## src/rtl/fb_pkg.sv

```systemverilog
// ---------------------------------------------------------------------------
// fb_pkg : framebuffer geometry, types and the y*160+x address helper.
// Revision: 1.0
// ---------------------------------------------------------------------------
`default_nettype none

package fb_pkg;

  localparam int FB_W       = 160;
  localparam int FB_H       = 120;
  localparam int ACT_W      = 640;
  localparam int ACT_H      = 480;
  localparam int SCALE_LOG2 = 2;
  localparam int FB_ADDR_W  = 15;

  typedef logic [11:0]          pixel_t;
  typedef logic [FB_ADDR_W-1:0] fb_addr_t;

  function automatic fb_addr_t fb_addr(input logic [7:0] y, input logic [7:0] x);
    return (fb_addr_t'(y) << 7) + (fb_addr_t'(y) << 5) + fb_addr_t'(x);
  endfunction

endpackage

`default_nettype wire

```

## src/rtl/fb_scan_addr.sv

```systemverilog
// ---------------------------------------------------------------------------
// fb_scan_addr : display-slot detection and address of the next 4-pixel group.
// Revision: 1.0
// ---------------------------------------------------------------------------
`default_nettype none

module fb_scan_addr
  import fb_pkg::*;
(
  input  logic       de_i,
  input  logic [9:0] row_i,
  input  logic [9:0] col_i,
  output logic       slot_o,
  output fb_addr_t   addr_o
);

  logic [9:0] row_nxt;
  logic [9:0] row_grp;
  logic [9:0] row_nxt_grp;
  logic [9:0] col_grp;
  logic       unused_bits;

  assign row_nxt     = row_i + 10'd1;
  assign row_grp     = row_i >> SCALE_LOG2;
  assign row_nxt_grp = row_nxt >> SCALE_LOG2;
  assign col_grp     = col_i >> SCALE_LOG2;
  assign unused_bits = ^{row_grp[9:8], row_nxt_grp[9:8], col_grp[9:8]};

  assign slot_o = de_i && (col_i[SCALE_LOG2-1:0] == 2'd2);

  // The slot at column 638 prefetches group 0 of the following line.
  always_comb begin
    addr_o = '0;
    if (col_i < 10'(ACT_W - 2)) begin
      addr_o = fb_addr(row_grp[7:0], col_grp[7:0] + 8'd1);
    end else if (row_i < 10'(ACT_H - 1)) begin
      addr_o = fb_addr(row_nxt_grp[7:0], 8'd0);
    end
  end

endmodule

`default_nettype wire

```

## src/rtl/fb_arbiter.sv

```systemverilog
// ---------------------------------------------------------------------------
// fb_arbiter : shares a single-port framebuffer RAM between scanout and a writer.
// Optional FB_READBACK_EN adds buffered reads through the writer port.
// Revision: 1.0
// ---------------------------------------------------------------------------
`default_nettype none

module fb_arbiter
  import fb_pkg::*;
(
  input  logic       clk,
  input  logic       reset,
  input  logic       de,
  input  logic [9:0] row,
  input  logic [9:0] col,
  output pixel_t     rgb,
  input  logic       wr_valid,
  output logic       wr_ready,
  input  logic [7:0] wr_x,
  input  logic [6:0] wr_y,
  input  pixel_t     wr_data,
`ifdef FB_READBACK_EN
  input  logic       wr_rd,
  output pixel_t     rd_data,
  output logic       rd_valid,
`endif
  output logic [7:0] drop_cnt,
  output fb_addr_t   ram_addr,
  output logic       ram_we,
  output pixel_t     ram_wdata,
  input  pixel_t     ram_rdata
);

  logic     slot;
  fb_addr_t scan_addr;

  fb_scan_addr u_scan (
    .de_i   (de),
    .row_i  (row),
    .col_i  (col),
    .slot_o (slot),
    .addr_o (scan_addr)
  );

  logic       buf_full_q;
  logic       buf_full_d;
  fb_addr_t   buf_addr_q;
  pixel_t     buf_data_q;
  pixel_t     pixel_q;
  logic       fetch_q;
  fb_addr_t   ram_addr_q;
  logic [7:0] drop_q;
  logic       accept;
  logic       oor;
  logic       commit;
  logic       buf_rd;

  assign oor      = (wr_x >= 8'(FB_W)) || (wr_y >= 7'(FB_H));
  assign commit   = buf_full_q && !slot;
  assign wr_ready = !buf_full_q || commit;
  assign accept   = wr_valid && wr_ready;

  always_comb begin
    buf_full_d = buf_full_q;
    if (commit) buf_full_d = 1'b0;
    if (accept && !oor) buf_full_d = 1'b1;
  end

  always_comb begin
    ram_addr = ram_addr_q;
    if (reset) begin
      ram_addr = '0;
    end else if (slot) begin
      ram_addr = scan_addr;
    end else if (commit) begin
      ram_addr = buf_addr_q;
    end
  end

  assign ram_we    = commit && !buf_rd;
  assign ram_wdata = buf_data_q;
  assign rgb       = pixel_q;
  assign drop_cnt  = drop_q;

  always_ff @(posedge clk or posedge reset) begin
    if (reset) begin
      buf_full_q <= 1'b0;
      buf_addr_q <= '0;
      buf_data_q <= '0;
      pixel_q    <= '0;
      fetch_q    <= 1'b0;
      ram_addr_q <= '0;
      drop_q     <= '0;
    end else begin
      buf_full_q <= buf_full_d;
      fetch_q    <= slot;
      ram_addr_q <= ram_addr;
      if (fetch_q) pixel_q <= ram_rdata;
      if (accept) begin
        buf_addr_q <= fb_addr({1'b0, wr_y}, wr_x);
        buf_data_q <= wr_data;
      end
      if (accept && oor && (drop_q != 8'hFF)) drop_q <= drop_q + 8'd1;
    end
  end

`ifdef FB_READBACK_EN
  logic buf_rd_q;
  logic rd_pend_q;
  logic rd_oor_q;

  assign buf_rd   = buf_rd_q;
  assign rd_valid = rd_pend_q || rd_oor_q;
  assign rd_data  = rd_pend_q ? ram_rdata : '0;

  // An out-of-range read that collides with a real read result waits one cycle.
  always_ff @(posedge clk or posedge reset) begin
    if (reset) begin
      buf_rd_q  <= 1'b0;
      rd_pend_q <= 1'b0;
      rd_oor_q  <= 1'b0;
    end else begin
      if (accept) buf_rd_q <= wr_rd;
      rd_pend_q <= commit && buf_rd_q;
      rd_oor_q  <= (accept && oor && wr_rd) || (rd_oor_q && rd_pend_q);
    end
  end
`else
  assign buf_rd = 1'b0;
`endif

endmodule

`default_nettype wire

```

## config.mk

```make
export PLATFORM = ihp-sg13g2
export DESIGN_NAME = fb_arbiter
export DESIGN_NICKNAME = d
export VERILOG_FILES = /design/src/rtl/fb_pkg.sv /design/src/rtl/fb_scan_addr.sv /design/src/rtl/fb_arbiter.sv
export SDC_FILE = /design/constraint.sdc
export NUM_CORES = 1
export LEC_CHECK = 0
export ABC_AREA = 1
export ABC_CLOCK_PERIOD_IN_PS = 5400
export BUFFER_PORTS_ARGS = -buffer_cell sg13g2_buf_2
export CORE_ASPECT_RATIO = 1.4
export CORE_MARGIN = 30
export CORE_UTILIZATION = 40
export CTS_BUF_LIST = sg13g2_buf_16
export DETAILED_ROUTE_END_ITERATION = 8
export GPL_ROUTABILITY_DRIVEN = 1
export MAX_ROUTING_LAYER = Metal4
export PLACE_DENSITY = 0.59
export SLEW_MARGIN = 20
export SYNTH_ARGS = -nofsm -noshare
export SYNTH_HDL_FRONTEND = slang
export SYNTH_SLANG_ARGS = --single-unit
export TNS_END_PERCENT = 50
```

## constraint.sdc

```tcl
create_clock -name clk -period 5.4 [get_ports clk]
set_input_delay 1.08 -clock clk [delete_from_list [all_inputs] [get_ports clk]]
set_output_delay 1.08 -clock clk [all_outputs]
set_load 0.005 [all_outputs]
```

Yosys cells after proc, flatten, opt, wreduce, memory -nomap -nowiden
Index checks and enable logic that the tools add are counted.
{"block": "totals", "regBits": 64, "output_inout_bits": 49, "wordCells": 40}
{"block": "op_classes", "addsub": 8, "magnitude_cmp": 4, "n_eq_ne": 2, "muxes": 7, "reduce_logical": 12}
{"op": "$mux W15", "n": 5}
{"op": "$add A15 B13 Y15", "n": 2}
{"op": "$add A15 B8 Y15", "n": 2}
{"op": "$add A8 B1 Y8 const B", "n": 2}
{"op": "$add A14 B12 Y15", "n": 1}
{"op": "$add A10 B1 Y10 const B", "n": 1}
{"op": "$lt A10 B10 Y1 const B", "n": 1}
{"op": "$lt A10 B9 Y1 const B", "n": 1}
{"op": "$ge A8 B8 Y1 const B", "n": 1}
{"op": "$ne A8 B8 Y1 const B", "n": 1}
{"op": "$ge A7 B7 Y1 const B", "n": 1}
{"op": "$logic_and A1 B1 Y1", "n": 6}
{"op": "$logic_not A1 Y1", "n": 3}
{"op": "$eq A2 B2 Y1 const B", "n": 1}
{"op": "$logic_or A1 B1 Y1", "n": 2}
{"op": "$mux W1", "n": 2}
{"op": "$reduce_bool A2 Y1", "n": 1}

Depth between registers and ports, before layout
Gate-level depths: netlist of the first run.
{"block": "logic_depth", "ltp_word": 8, "mapped_depth": 20, "ltp_nobuf": 19}

Cells and area by module
From an unflattened synthesis of the first run, not the netlist that was laid out.
{"block": "hier_totals", "hier_cells": 504, "hier_area_um2": 7279.3}
{"module": "fb_arbiter", "instances": 1, "cells_each": 305, "area_per_inst_um2": 5552.0}
{"module": "fb_scan_addr", "instances": 1, "cells_each": 199, "area_per_inst_um2": 1727.3}

Worst setup path before layout of the first run
Ideal clock, no wire load.
{"block": "synth_path", "kind": "input to output", "from": "input col[4]", "to": "output ram_addr[14]", "arrival_ps": 2601, "path_slack_ps": 1719, "stages": 16, "n_path_buf": 0, "path_cell_list": "nand3_1 > nor3_2 > nand3_1 > nand3_1 > nand2_2 > nor2_2 > a21oi_2 > o21ai_1 > nand3_1 > nand2_2 > nand3_1 > nand2_2 > nand2_2 > nand2_1 > nand3_1 > a21oi_2"}
{"block": "synth_via", "elab_chain_len": 5, "elab_cells_between_ends": 6, "classes_between": "2 x add/sub; 1 x order compare; 3 x mux"}
{"element": "start: declaration", "line_no": "fb_arbiter.sv:15", "text": "input logic [9:0] col,"}
{"element": "$add A8 B1 Y8", "line_no": "fb_scan_addr.sv:35", "text": "addr_o = fb_addr(row_grp[7:0], col_grp[7:0] + 8'd1);"}
{"element": "$add A15 B8 Y15", "line_no": "fb_pkg.sv:20", "text": "return (fb_addr_t'(y) << 7) + (fb_addr_t'(y) << 5) + fb_addr_t'(x);"}
{"element": "$mux W15 *", "line_no": "fb_scan_addr.sv:34", "text": "if (col_i < 10'(ACT_W - 2)) begin"}
{"element": "$mux W15 *", "line_no": "fb_arbiter.sv:73", "text": "end else if (slot) begin"}
{"element": "$mux W15 *", "line_no": "fb_arbiter.sv:71", "text": "if (reset) begin"}
{"element": "end: declaration", "line_no": "fb_arbiter.sv:28", "text": "output fb_addr_t ram_addr,"}
Every way passes the cells marked *; elsewhere a longest branch is shown, timed or not.

Worst setup path in the final report of the first run
{"block": "layout_path", "from": "input col[3]", "to": "output ram_addr[14]"}
Same word-level chain as after synthesis.

==> results of run 1 <==
## registers in the layout, indices dropped and copies added (netlist names)
name        cells
drop_cnt        8
buf_full_q      1
buf_addr_q     15
ram_wdata      12
rgb            12
fetch_q         1
ram_addr_q     15
## path summary, 6_finish.rpt
kind | start | end | slack, ns | depth (start not counted)
setup / recovery | col[3] | ram_addr[14] | 1.26 | 18
hold / removal | buf_addr_q[5] | buf_addr_q[5] | 0.29 | 2
setup reg to reg | buf_full_q | drop_cnt[5] | 3.76 | 9
hold reg to reg | buf_addr_q[5] | buf_addr_q[5] | 0.29 | 2
max in group asynchronous | reset | ram_addr_q[13] | 3.59 | 4
min in group asynchronous | reset | buf_addr_q[7] | 1.28 | 2
## cell usage after synthesis (all sizes together), types with 5 or more instances
cell and number:
and2 5, mux2 30, nor3 12, a21o 5, nor2 30, nand2 67, inv 44, xor2 17
a221oi 8, o21ai 24, or2 5, buf 18, nand3 20, dfrbpq 64, xnor2 32, nand2b 13
a21oi 41, nor2b 10
## metal layers
metal	GRT usage	routed length, µm	vias to the layer above
Metal1	-	-	1836
Metal3	0.09221	7084	32
Metal2	0.1338	8197	1460
Metal5	-	0	-
Metal4	0	96	0
## area by class of cell
cell class                 instances  area (µm²)  area share
clock buffer                      17       771.1     0.08736
inverter                          44       241.3     0.02734
sequential                        64        3135      0.3552
multi-input combinational        332        3520      0.3988
timing repair buffer             132        1159      0.1313
## logic make-up (layout without fill, tap and decap cells)
logic type             Yosys count  count (layout)  share of synthesized area
AO/OA/AOI/OAI                   82              82                     0.1167
XOR/XNOR                        49              49                     0.1008
buffers and inverters           62             193                    0.05707
flip-flops                      64              64                     0.4442
multiplexers                    30              30                    0.07712
AND/OR/NAND/NOR                171             171                     0.2041
## where the power goes
part,switching [mW],internal (mW)
combinational,0.120,0.117
sequential,0.0270,0.736
clock,0.159,0.453
## per-stage QoR
| stage | hold slack, ns | utilization |
|---|---|---|
| final | 0.2941 | 0.5093 |
| after global routing | 0.3090 | 0.5093 |
| after CTS | 0.2941 | 0.5093 |
| after detailed placement | 0.2861 | 0.4648 |
| after global placement | 0.2842 | 0.4648 |
| after floorplan | 0.2682 | - |
## worst register-to-register path, delay by kind of cell, from the launching register on
family,cells,stage delay (ns)
AO/OA/AOI/OAI,1,0.14
XOR/XNOR,1,0.09
AND/OR/NAND/NOR,7,1.10
flip-flops,1,0.21
==> results, run 1 <==
- The flow ran to the end, but the final reports show violations.
- The final reports fail on fanout limit.
- The final cell count without fillers is 589.
- The total of buffers placed on input and output ports is 111.
- Setup violations remaining at the end of the flow were counted as 0.
- Measured along the x axis, the die boundary spans 172.3 µm.
- The half-perimeter wire length after detailed placement is 12960 µm.
- The max-fanout violation count was 1.
- On the worst path, the slowest cell contributes a delay of 0.23 ns.
- The first global-routing pass estimated 23290 µm of wire.
- The number of top-level design ports is 112.
- Of all cell types, the one taking the most synthesized area is sg13g2_dfrbpq_1.
- The antenna diode count is 0.
- For this block, the via count after detailed routing is 3328.
- The slew of the pin with the lowest slew margin is 0.2905 ns.
- The via count of the first global-routing pass is 3564.
- Routability-driven placement finished with a final weighted congestion of 0.7209.
- The tightest min-delay check is of the register to register type.
- The number of clock sinks is 64.
- The share of cells above drive strength 1 is 0.2394.
- The static leakage is 587.9 nW.
- The core region is 17330 µm².
- Together, buffers and inverters on the worst path number 2.
- The deepest level of the CTS H-tree is 4.
- The number of placed instances, taps included, is 572.
- The leading cell type in the layout, fill and taps excluded is sg13g2_buf_2.
- The number of distinct library cells after synthesis is 30.
- Buffers added to address setup during post-CTS repair amount to 0.
- The total power density per cell area is 182.6 nW/µm².
- The count of antenna-violating nets left after detailed routing is 0.
- The smallest setup slack after layout is 1.264 ns.
- STA classifies the critical path startpoint as a primary input.
- After detailed placement, the total cell area comes to 8056 µm².
- The number of hold violations in the final report is 0.
- The number of antenna violations at the first check in global routing is 0.
- Setup repair after global routing left no endpoint under its margin.
- The headroom to the max-slew limit is 0.8842.
- The count of unresolved DRC violations after routing is 0.
- After detailed routing, the average wire length per cell comes to 26.11 µm.
- The routed design has 15380 µm of wire.
- The die covers 37410 µm².
- The clock slew at the register clock pins of the worst setup and hold paths is 0.02 ns.
- The fmax is 0.2418 GHz.
- For this run, the number of Yosys warnings is 1.
- The first detailed-routing pass took 4 iterations.
- The number of hold buffers added after CTS was 0.
- The biggest fanout along the worst timing path is 7.
- The post-synthesis sequential element count is 64.
- Setup total negative slack on the finished layout was measured at 0 ns.
- For this run, the post-layout net count is 654.
- The peak supply drop is 1.821 mV.
- The fraction of the cycle the final worst path needs is 0.7659.
- The tool flagged a number of max-cap violations equal to 0.
- In the global route stage, overall resource usage came out at 0.07660.
- Of the synthesized area, sequential elements account for 0.4442.
- The data arrival time of the critical path is 3.06 ns.
- On the critical path the largest part of the delay comes from simple AND/OR/NAND/NOR gates.
- The synthesis-to-finish area growth is 25.06%.
- The cell with the biggest individual delay on the critical path is sg13g2_nor3_2.
- Data on the critical path is required at its endpoint by 4.32 ns.
- TritonCTS built the clock tree.
- The cell type with the highest occurrence count on the critical path is sg13g2_nand3_1.
- In the synthesized netlist the dominant register cell turns out to be sg13g2_dfrbpq_1.
- The initial utilization of the core area, before any placement, comes to 0.4072.
- Synthesis produced a netlist whose cell count is 458.
- The die is 217.2 µm tall.
- In the layout the commonest cells are sg13g2_buf_2 (111), sg13g2_dfrbpq_1 (64), sg13g2_nand2_1 (59), sg13g2_inv_1 (43), sg13g2_a21oi_1 (39).
- The clock tree root buffer cell is sg13g2_buf_16.
- The post-synthesis instance area is 7058 µm².
- The detailed router finished its first iteration with 111 violations.
- The final critical path time including I/O delays and setup is 4.136 ns.
- The average vias per placed instance is 5.650.
- The pin count of the biggest net entering global routing is 17.
- The final design area excluding fillers is 8827 µm².
- The signal on the critical path passes through buf_2 -> nand3_1 -> nor3_2 -> nand3_1 -> nand3_1 -> nand2_2 -> nor2_2 -> a21oi_2 -> o21ai_1 -> nand3_1 -> nand2_2 -> nand3_1 -> nand2_2 -> nand2_2 -> nand2_1 -> nand3_1 -> a21oi_2 -> buf_2.
- The number of fillers in the final layout is 1016.
- Of the post-synthesis cell area, the dominant cell type holds 0.4442.
- The final clock skew is 0.008020 ns.
- The number of buffers created by CTS is 17.
- The start-to-end type of the worst setup path is primary input to output port.
- The worst-case clock buffer depth is 2.
- By area the synthesized netlist is led by sg13g2_dfrbpq_1 (44%), sg13g2_mux2_1 (7.7%), sg13g2_xnor2_1 (6.6%), sg13g2_nand2_1 (6.1%), sg13g2_a21oi_1 (5.0%).
- The number of nets in the synthesized netlist is 521.
- The total of cells resized after clock tree synthesis is 0.
- The total grt overflow is 0.
- The clock network latency to the later pin of the worst-skew pair is 0.21 ns.
- The element type at the critical path end is an output port.
- The synthesized area divided by synthesized cell count is 15.41 µm².
- The minimum setup slack after placement is 1.268 ns.
- The overall power consumption is 1.612 mW.
- Row generation in the floorplan step produced 41 rows.
- The number of well taps is 0.
- The final count of pins violating max slew is 0.
(Power assumes the default switching activity.)
==> inputs of run 2 (changes only) <==
Settings changed: ABC_CLOCK_PERIOD_IN_PS 5400 to 3450, PLACE_DENSITY 0.59 to 0.62.
Clock period 5.4 ns to 3.45 ns, I/O delays scaled along.
==> results, run 2 (synthesized netlist as in run 1, its figures left out) <==
- The number of clock sinks is 64 (unchanged).
- The global-route usage over all layers was 0.07649 (-0.0001090).
- The deepest level of the CTS H-tree was 4 (unchanged).
- The slew of the pin with the lowest slew margin was 0.2730 ns (-0.01742 ns).
- The final RePlAce weighted congestion is 0.7317 (+1.5%).
- The static leakage was 585.9 nW (-0.34%).
- The routed wire length is 15620 µm (+1.5%).
- The fraction of the cycle the final worst path needs is 0.9596.
- The fmax is 0.3021 GHz.
- The max-fanout violation count was 1 (unchanged).
- From synthesis to final layout, the design area changed by 26.20%.
- The final count of pins violating max slew is 0 (unchanged).
- The die boundary width is 172.3 µm (unchanged).
- The peak supply drop is 8.963 mV (+390%).
- The routed length per instance came to 26.07 µm (-0.15%).
- The setup-violating endpoint count in the final report is 0 (unchanged).
- The count of antenna-violating nets left after detailed routing is 0 (unchanged).
- The number of well taps came to 0 (unchanged).
- The number of cell rows is 41 (unchanged).
- The run finished, with violations left.
- STA classifies the critical path startpoint as a primary input.
- The vias after detailed routing came to 3385 (+1.7%).
- The total grt overflow is 0 (unchanged).
- The library cell used most frequently in the layout, excluding fill and tap cells, is sg13g2_buf_2.
- The starting density of the core is 0.4072 (unchanged).
- Setup repair after global routing could not meet its margin everywhere.
- The total cell area at the placement stage is 8085 µm² (+0.36%).
- The half-perimeter wire length after detailed placement is 13010 µm (+0.42%).
- The clock network latency to the later pin of the worst-skew pair is 0.21 ns (about the same).
- The number of buffers created by CTS is 17 (unchanged).
- The post-layout net count is 664 (+1.5%).
- The overall die height is 217.2 µm (unchanged).
- The worst setup path is of the primary input to output port kind.
- The final clock skew is 0.002940 ns (-0.005080 ns).
- The final critical path time including I/O delays and setup is 3.311 ns.
- The headroom to the max-slew limit is 0.8911 (+0.006947).
- The antenna diode count came to 0 (unchanged).
- STA classifies the critical path endpoint as an output port.
- The global-route wire length before repair is 23170 µm (-0.53%).
- The internal reg-to-reg setup slack is 1.83 ns (-1.93 ns).
- The total instance count after detailed placement was 576 (+0.70%).
- The checks that failed: fanout limit.
- The number of iterations in the first detailed-routing pass was 4 (unchanged).
- The average vias per placed instance is 5.651 (about the same).
- The max-cap violation count is 0 (unchanged).
- The number of top-level design ports is 112 (unchanged).
- The number of DRC markers after the initial detailed-route iteration came to 145 (+31%).
- The final core area utilization came to 0.5139 (+0.004606).
- The clock slew at the register clock pins of the worst setup and hold paths came to 0.02 ns (about the same).
- The via count of the first global-routing pass was 3562 (-0.056%).
- The worst endpoint required time was 2.76 ns (-1.56 ns).
- The share of cells above drive strength 1 is 0.2371 (-0.002327).
- The final design area excluding fillers is 8907 µm² (+0.90%).
- The full die area is 37410 µm² (unchanged).
- The worst-case clock buffer depth is 2 (unchanged).
- In this run the worst hold path is classified as register to register.
- The total of buffers placed on input and output ports is 111 (unchanged).
- In the final layout, the registers with the most flip-flops are buf_addr_q x15, ram_addr_q x15.
- The placeable core area came to 17330 µm² (unchanged).
- The sum of negative setup slack is 0 ns (unchanged).
- The clock tree root buffer cell is sg13g2_buf_16.
- The top cell types in the final layout, fill and taps aside, are sg13g2_buf_2 (111), sg13g2_dfrbpq_1 (64), sg13g2_nand2_1 (59), sg13g2_inv_1 (43), sg13g2_a21oi_1 (39).
- The number of antenna violations at the first check in global routing is 0 (unchanged).
- The clock tree from TritonCTS is done.
- The pin count of the biggest net entering global routing was 17 (unchanged).
- The final cell count without fillers came to 599 (+1.7%).
- The number of hold violations in the final report is 0 (unchanged).
- The total power density per cell area came to 283.9 nW/µm² (+55%).
- The count of unresolved DRC violations after routing is 0 (unchanged).
- The overall power consumption is 2.529 mW (+57%).
- The biggest fanout along the worst timing path is 6 (-1).
- The number of fillers in the final layout came to 999 (-1.7%).
- The data arrival time of the critical path is 2.62 ns (-0.44 ns).
-- run 2: cell count changes in the layout (fill, tap and decap cells not counted) --
cell / change
sg13g2_nor3_1: -1
sg13g2_buf_1: +10
sg13g2_nor3_2: +1
-- run 2: timing repair --
action / CTS / global route
resized for setup: 0 / 1
endpoints found under the setup margin: 0 / 3
hold buffers: 0 / 0
setup buffers: 0 / 6
-- run 2: final cells by class --
class / instances / area (µm²) / area share
multi-input combinational: 332 / 3527 / 0.3960
clock buffer: 17 / 771.1 / 0.08658
timing repair buffer: 142 / 1232 / 0.1383
sequential: 64 / 3135 / 0.3520
inverter: 44 / 241.3 / 0.02709
-- run 2: final timing paths --
| path | from | endpoint | depth (start not counted) |
|---|---|---|---|
| max | col[3] | ram_addr[12] | 17 |
| max reg2reg | buf_full_q | drop_cnt[5] | 9 |
| min | drop_cnt[0] | drop_cnt[0] | 1 |
| min in group asynchronous | reset | buf_addr_q[9] | 3 |
| max in group asynchronous | reset | buf_addr_q[1] | 6 |
| min reg2reg | drop_cnt[0] | drop_cnt[0] | 1 |
-- run 2: per-layer routing --
layer,up-vias,wire [µm],track usage
Metal3,25,7517,0.09354
Metal1,1860,-,-
Metal4,0,114,0
Metal2,1500,7984,0.1318
Metal5,-,0,-
-- run 2: report_power, final --
part	internal [mW]	switching, mW	total (mW)
clock	0.709	0.252	0.961
combinational	0.185	0.189	0.374
sequential	1.15	0.0420	1.19
-- run 2: worst max-delay path, cell delays in order --
cell             delay [ns]
sg13g2_buf_2           0.06
sg13g2_nand3_1         0.11
sg13g2_nor3_2          0.21
sg13g2_nand3_1         0.21
sg13g2_nand2_1         0.10
sg13g2_nand3_1         0.10
sg13g2_a21oi_1         0.14
sg13g2_a21oi_2         0.07
sg13g2_o21ai_1         0.16
sg13g2_buf_1           0.11
sg13g2_nand2_1         0.05
sg13g2_nand2b_1        0.07
sg13g2_nand3_1         0.11
sg13g2_and3_1          0.11
sg13g2_o21ai_1         0.11
sg13g2_a21oi_1         0.11
sg13g2_buf_2           0.10
-- run 2: per-stage QoR --
step / setup slack [ns] / hold slack, ns
5_1_grt: -0.02263 / 0.3139
3_5_place_dp: 0.1644 / 0.2863
2_1_floorplan: 0.5490 / 0.2682
6_report: 0.1394 / 0.2909
4_1_cts: 0.1632 / 0.2969
3_3_place_gp: 0.2523 / 0.2816
==> inputs of run 3 (changes only) <==
Settings changed: PLACE_DENSITY 0.62 to 0.61, SYNTH_HIERARCHICAL set to 1.
==> results, run 3 <==
- The number of instances on the worst hold path came to 2 (+1).
- The synthesized area divided by synthesized cell count was 14.44 µm² (-6.3%).
- The post-synthesis instance area is 7279 µm² (+3.1%).
- The top cell types in the final layout, fill and taps aside, are sg13g2_buf_2 (108), sg13g2_dfrbpq_1 (64), sg13g2_inv_1 (61), sg13g2_nand2_1 (48), sg13g2_buf_1 (46).
- The number of hold violations in the final report was 0 (unchanged).
- The library cell used most frequently in the layout, excluding fill and tap cells, is sg13g2_buf_2.
- The number of antenna violations at the first check in global routing is 0 (unchanged).
- The max-cap violation count is 0 (unchanged).
- The placeable core area is 18060 µm² (+4.2%).
- The number of DRC markers after the initial detailed-route iteration came to 190 (+31%).
- STA classifies the critical path startpoint as a primary input.
- The largest family of logic cells by synthesized area is simple AND/OR/NAND/NOR gates.
- The sequential cell area came to 3135 µm² (unchanged).
- The count of antenna-violating nets left after detailed routing was 0 (unchanged).
- The path class of the lowest-slack min-delay path is register to register.
- The multiplexer area fraction after synthesis is 0.07228 (-0.004839).
- The number of iterations in the first detailed-routing pass was 4 (unchanged).
- The largest registers in the layout are buf_addr_q x15, ram_addr_q x15.
- The clock network latency to the later pin of the worst-skew pair is 0.21 ns (about the same).
- The average vias per placed instance is 5.590 (-1.1%).
- The most instantiated flip-flop cell in the synthesis netlist is sg13g2_dfrbpq_1.
- The slew of the pin with the lowest slew margin was 0.2491 ns (-0.02393 ns).
- The total of buffers placed on input and output ports is 111 (unchanged).
- The post-layout net count is 731 (+10%).
- The global-route usage over all layers is 0.07905 (+0.002557).
- The number of cell rows came to 42 (+2.4%).
- Setup repair after global routing could not meet its margin everywhere.
- The setup-violating endpoint count in the final report is 0 (unchanged).
- The total grt overflow is 0 (unchanged).
- The final design area excluding fillers is 9429 µm² (+5.9%).
- The final core area utilization is 0.5221 (+0.008232).
- The share of cells above drive strength 1 is 0.2387 (+0.001677).
- The post-synthesis sequential element count is 64 (unchanged).
- The final count of pins violating max slew came to 0 (unchanged).
- The routed wire length is 16170 µm (+3.5%).
- The logic depth of the worst register-to-register path is 10 (+1).
- The deepest level of the CTS H-tree came to 4 (unchanged).
- STA classifies the critical path endpoint as an output port.
- The smallest setup slack after layout is 0.04880 ns (-0.09061 ns).
- TritonCTS built the clock tree.
- The net switching power of the design is 495.3 µW (+2.6%).
- The synthesized instance count was 504 (+10%).
- The post-synthesis xor/xnor area fraction came to 0.07976 (-0.02101).
- The final clock skew is 0.005623 ns (+0.002683 ns).
- The routed length per instance is 24.28 µm (-6.9%).
- The clock share of power is 0.375 (-0.005).
- The flow ran to the end, but the final reports show violations.
- The full die area is 38220 µm² (+2.2%).
- The fmax is 0.2940 GHz (-2.7%).
- The antenna diode count is 0 (unchanged).
- The overall power consumption was 2.559 mW (+1.2%).
- The worst endpoint required time was 2.76 ns (about the same).
- The synthesis-to-finish area growth is 29.54%.
- Yosys attributes the largest share of cell area to sg13g2_dfrbpq_1 (43%), sg13g2_mux2_1 (7.2%), sg13g2_xnor2_1 (5.6%), sg13g2_nand2_1 (5.1%), sg13g2_inv_1 (4.6%).
- The peak supply drop is 6.695 mV (-25%).
- The cts-stage hold buffer count is 0 (unchanged).
- By count the netlist is led by sg13g2_dfrbpq_1 (64), sg13g2_inv_1 (61), sg13g2_nand2_1 (51).
- The worst-case clock buffer depth is 2 (unchanged).
- The minimum setup slack after placement is 0.03756 ns (-0.1268 ns).
- The count of unresolved DRC violations after routing came to 0 (unchanged).
- The max-fanout violation count is 1 (unchanged).
- The number of top-level design ports is 112 (unchanged).
- The global-route wire length before repair came to 24660 µm (+6.4%).
- The net switching fraction of the power was 0.1936 (+0.002653).
- The number of fillers in the final layout came to 1071 (+7.2%).
- The cell family contributing the most delay on the critical path is simple AND/OR/NAND/NOR gates.
- The Yosys warning count came to 4 (+3).
- The vias after detailed routing was 3723 (+10%).
- The number of distinct library cells after synthesis is 27 (-10%).
- The top cell type's share of synthesized area was 0.4307 (-0.01351).
- The share of the yosys chip area belonging to registers came to 0.4307 (-0.01351).
- The headroom to the max-slew limit was 0.9007 (+0.009543).
- The total internal power is 2.063 mW (+0.85%).
- The total cell area at the placement stage was 8511 µm² (+5.3%).
- The biggest fanout along the worst timing path is 4 (-2).
- The via count of the first global-routing pass is 3823 (+7.3%).
- The die boundary width is 174.0 µm (+1.0%).
- The longest individual stage delay on the worst path is 0.20 ns (about the same).
- The clock slew at the register clock pins of the worst setup and hold paths was 0.02 ns (about the same).
- The area of the multi-input gates is 3749 µm² (+6.3%).
- The starting density of the core is 0.4031 (-0.004148).
- The setup path with the least slack is of type primary input to output port.
- The area fraction in compound gates after synthesis came to 0.1009 (-0.01575).
- The static leakage is 598.2 nW (+2.1%).
- The total power density per cell area is 271.4 nW/µm² (-4.4%).
- The fraction of power consumed by sequential logic came to 0.465 (-0.007).
- The pin count of the biggest net entering global routing was 17 (unchanged).
- The number of well taps was 0 (unchanged).
- The clock tree root buffer cell is sg13g2_buf_16.
- Summed over all instances, the cell type with the most area after synthesis is sg13g2_dfrbpq_1.
- The number of clock sinks is 64 (unchanged).
- The final critical path time including I/O delays and setup is 3.401 ns (+0.09061 ns).
- The leading cell type by number of instances after synthesis is sg13g2_dfrbpq_1.
- The final RePlAce weighted congestion is 0.7117 (-2.7%).
- The fraction of the mapped netlist area in simple logic gates is 0.2567 (+0.05261).
- The relative contribution of combinational cells to total power came to 0.160 (+0.012).
- The cell type with the highest occurrence count on the critical path is sg13g2_nand2_2.
- The worst path buffer plus inverter count came to 2 (-1).
- The data arrival time of the critical path is 2.71 ns (+0.09 ns).
- The final worst hold slack is 0.2944 ns (+0.003540 ns).
- The half-perimeter wire length after detailed placement is 13440 µm (+3.3%).
- The fraction of the cycle the final worst path needs is 0.9859 (+0.02626).
- The number of buffers created by CTS is 17 (unchanged).
- The cell with the biggest individual delay on the critical path is sg13g2_o21ai_1.
- The logic depth of the worst path, buffers included is 22 (+5).
- Traced cell by cell, the critical path runs through buf_16 -> nand3_1 -> nor3_2 -> nand3_1 -> nand2_2 -> nand2_2 -> nand2_2 -> nand3_1 -> and2_1 -> xnor2_1 -> o21ai_1 -> nand3_1 -> nand2_2 -> nand3_1 -> nand2_2 -> nand2_2 -> nand2_2 -> nand3_1 -> nand2_1 -> nor2b_1 -> nor3_2 -> buf_2.
- The overall die height is 219.6 µm (+1.1%).
- The checks that failed: fanout limit.
- The post-synthesis net count is 567 (+8.8%).
[run 3: final timing paths]
kind	from	endpoint	slack, ns
hold / removal	buf_addr_q[5]	buf_addr_q[5]	0.29
setup reg to reg	buf_full_q	drop_cnt[2]	1.87
hold reg to reg	buf_addr_q[5]	buf_addr_q[5]	0.29
setup / recovery	col[4]	ram_addr[14]	0.05
min in group asynchronous	reset	ram_addr_q[8]	0.94
max in group asynchronous	reset	ram_wdata[3]	1.76
[run 3: per-layer routing]
metal | vias up | wire (µm) | global-route usage
Metal2 | 1672 | 8484 | 0.1374
Metal5 | - | 0 | -
Metal3 | 45 | 7512 | 0.09499
Metal4 | 0 | 171 | 0
Metal1 | 2006 | - | -
[run 3: timing repair]
item | CTS | global route
setup buffers | 0 | 3
endpoints found under the setup margin | 0 | 3
gates resized for setup | 0 | 13
[run 3: cells by family (layout without fill, tap and decap cells)]
| group | after synthesis | after routing |
|---|---|---|
| AOI/OAI and AO/OA | 77 | 77 |
| muxes | 29 | 29 |
| buffers and inverters | 75 | 237 |
| DFF | 64 | 64 |
| and+or+nand+nor | 219 | 219 |
| xor gates and xnor gates | 40 | 40 |
[run 3: area by class of cell]
class / count / area share
Clock buffer: 17 / 0.08178
Inverter: 63 / 0.03675
Multi-Input combinational cell: 365 / 0.3975
Sequential cell: 64 / 0.3325
Timing Repair Buffer: 157 / 0.1514
[run 3: stage by stage]
| step | TNS (ns) | cells |
|---|---|---|
| detailed placement | 0 | 646 |
| CTS | 0 | 663 |
| global placement | 0 | 646 |
| global route | -0.3739 | 666 |
| floorplan | 0 | 504 |
| finish | 0 | 666 |
[run 3: tightest hold or removal path, delay by kind of cell (launching register included)]
kind	cells	cell delay, ns
buf+inv	1	0.04
flops	1	0.16
compound gates	1	0.06
[run 3: power groups by stage]
stage	Clock, mW	Sequential (mW)	Combinational (mW)
after floorplan	0	1.19	0.234
after global placement	0	1.19	0.398
after detailed placement	0	1.20	0.404
after CTS	0.972	1.19	0.409
after global routing	1.00	1.20	0.459
final	0.960	1.19	0.409
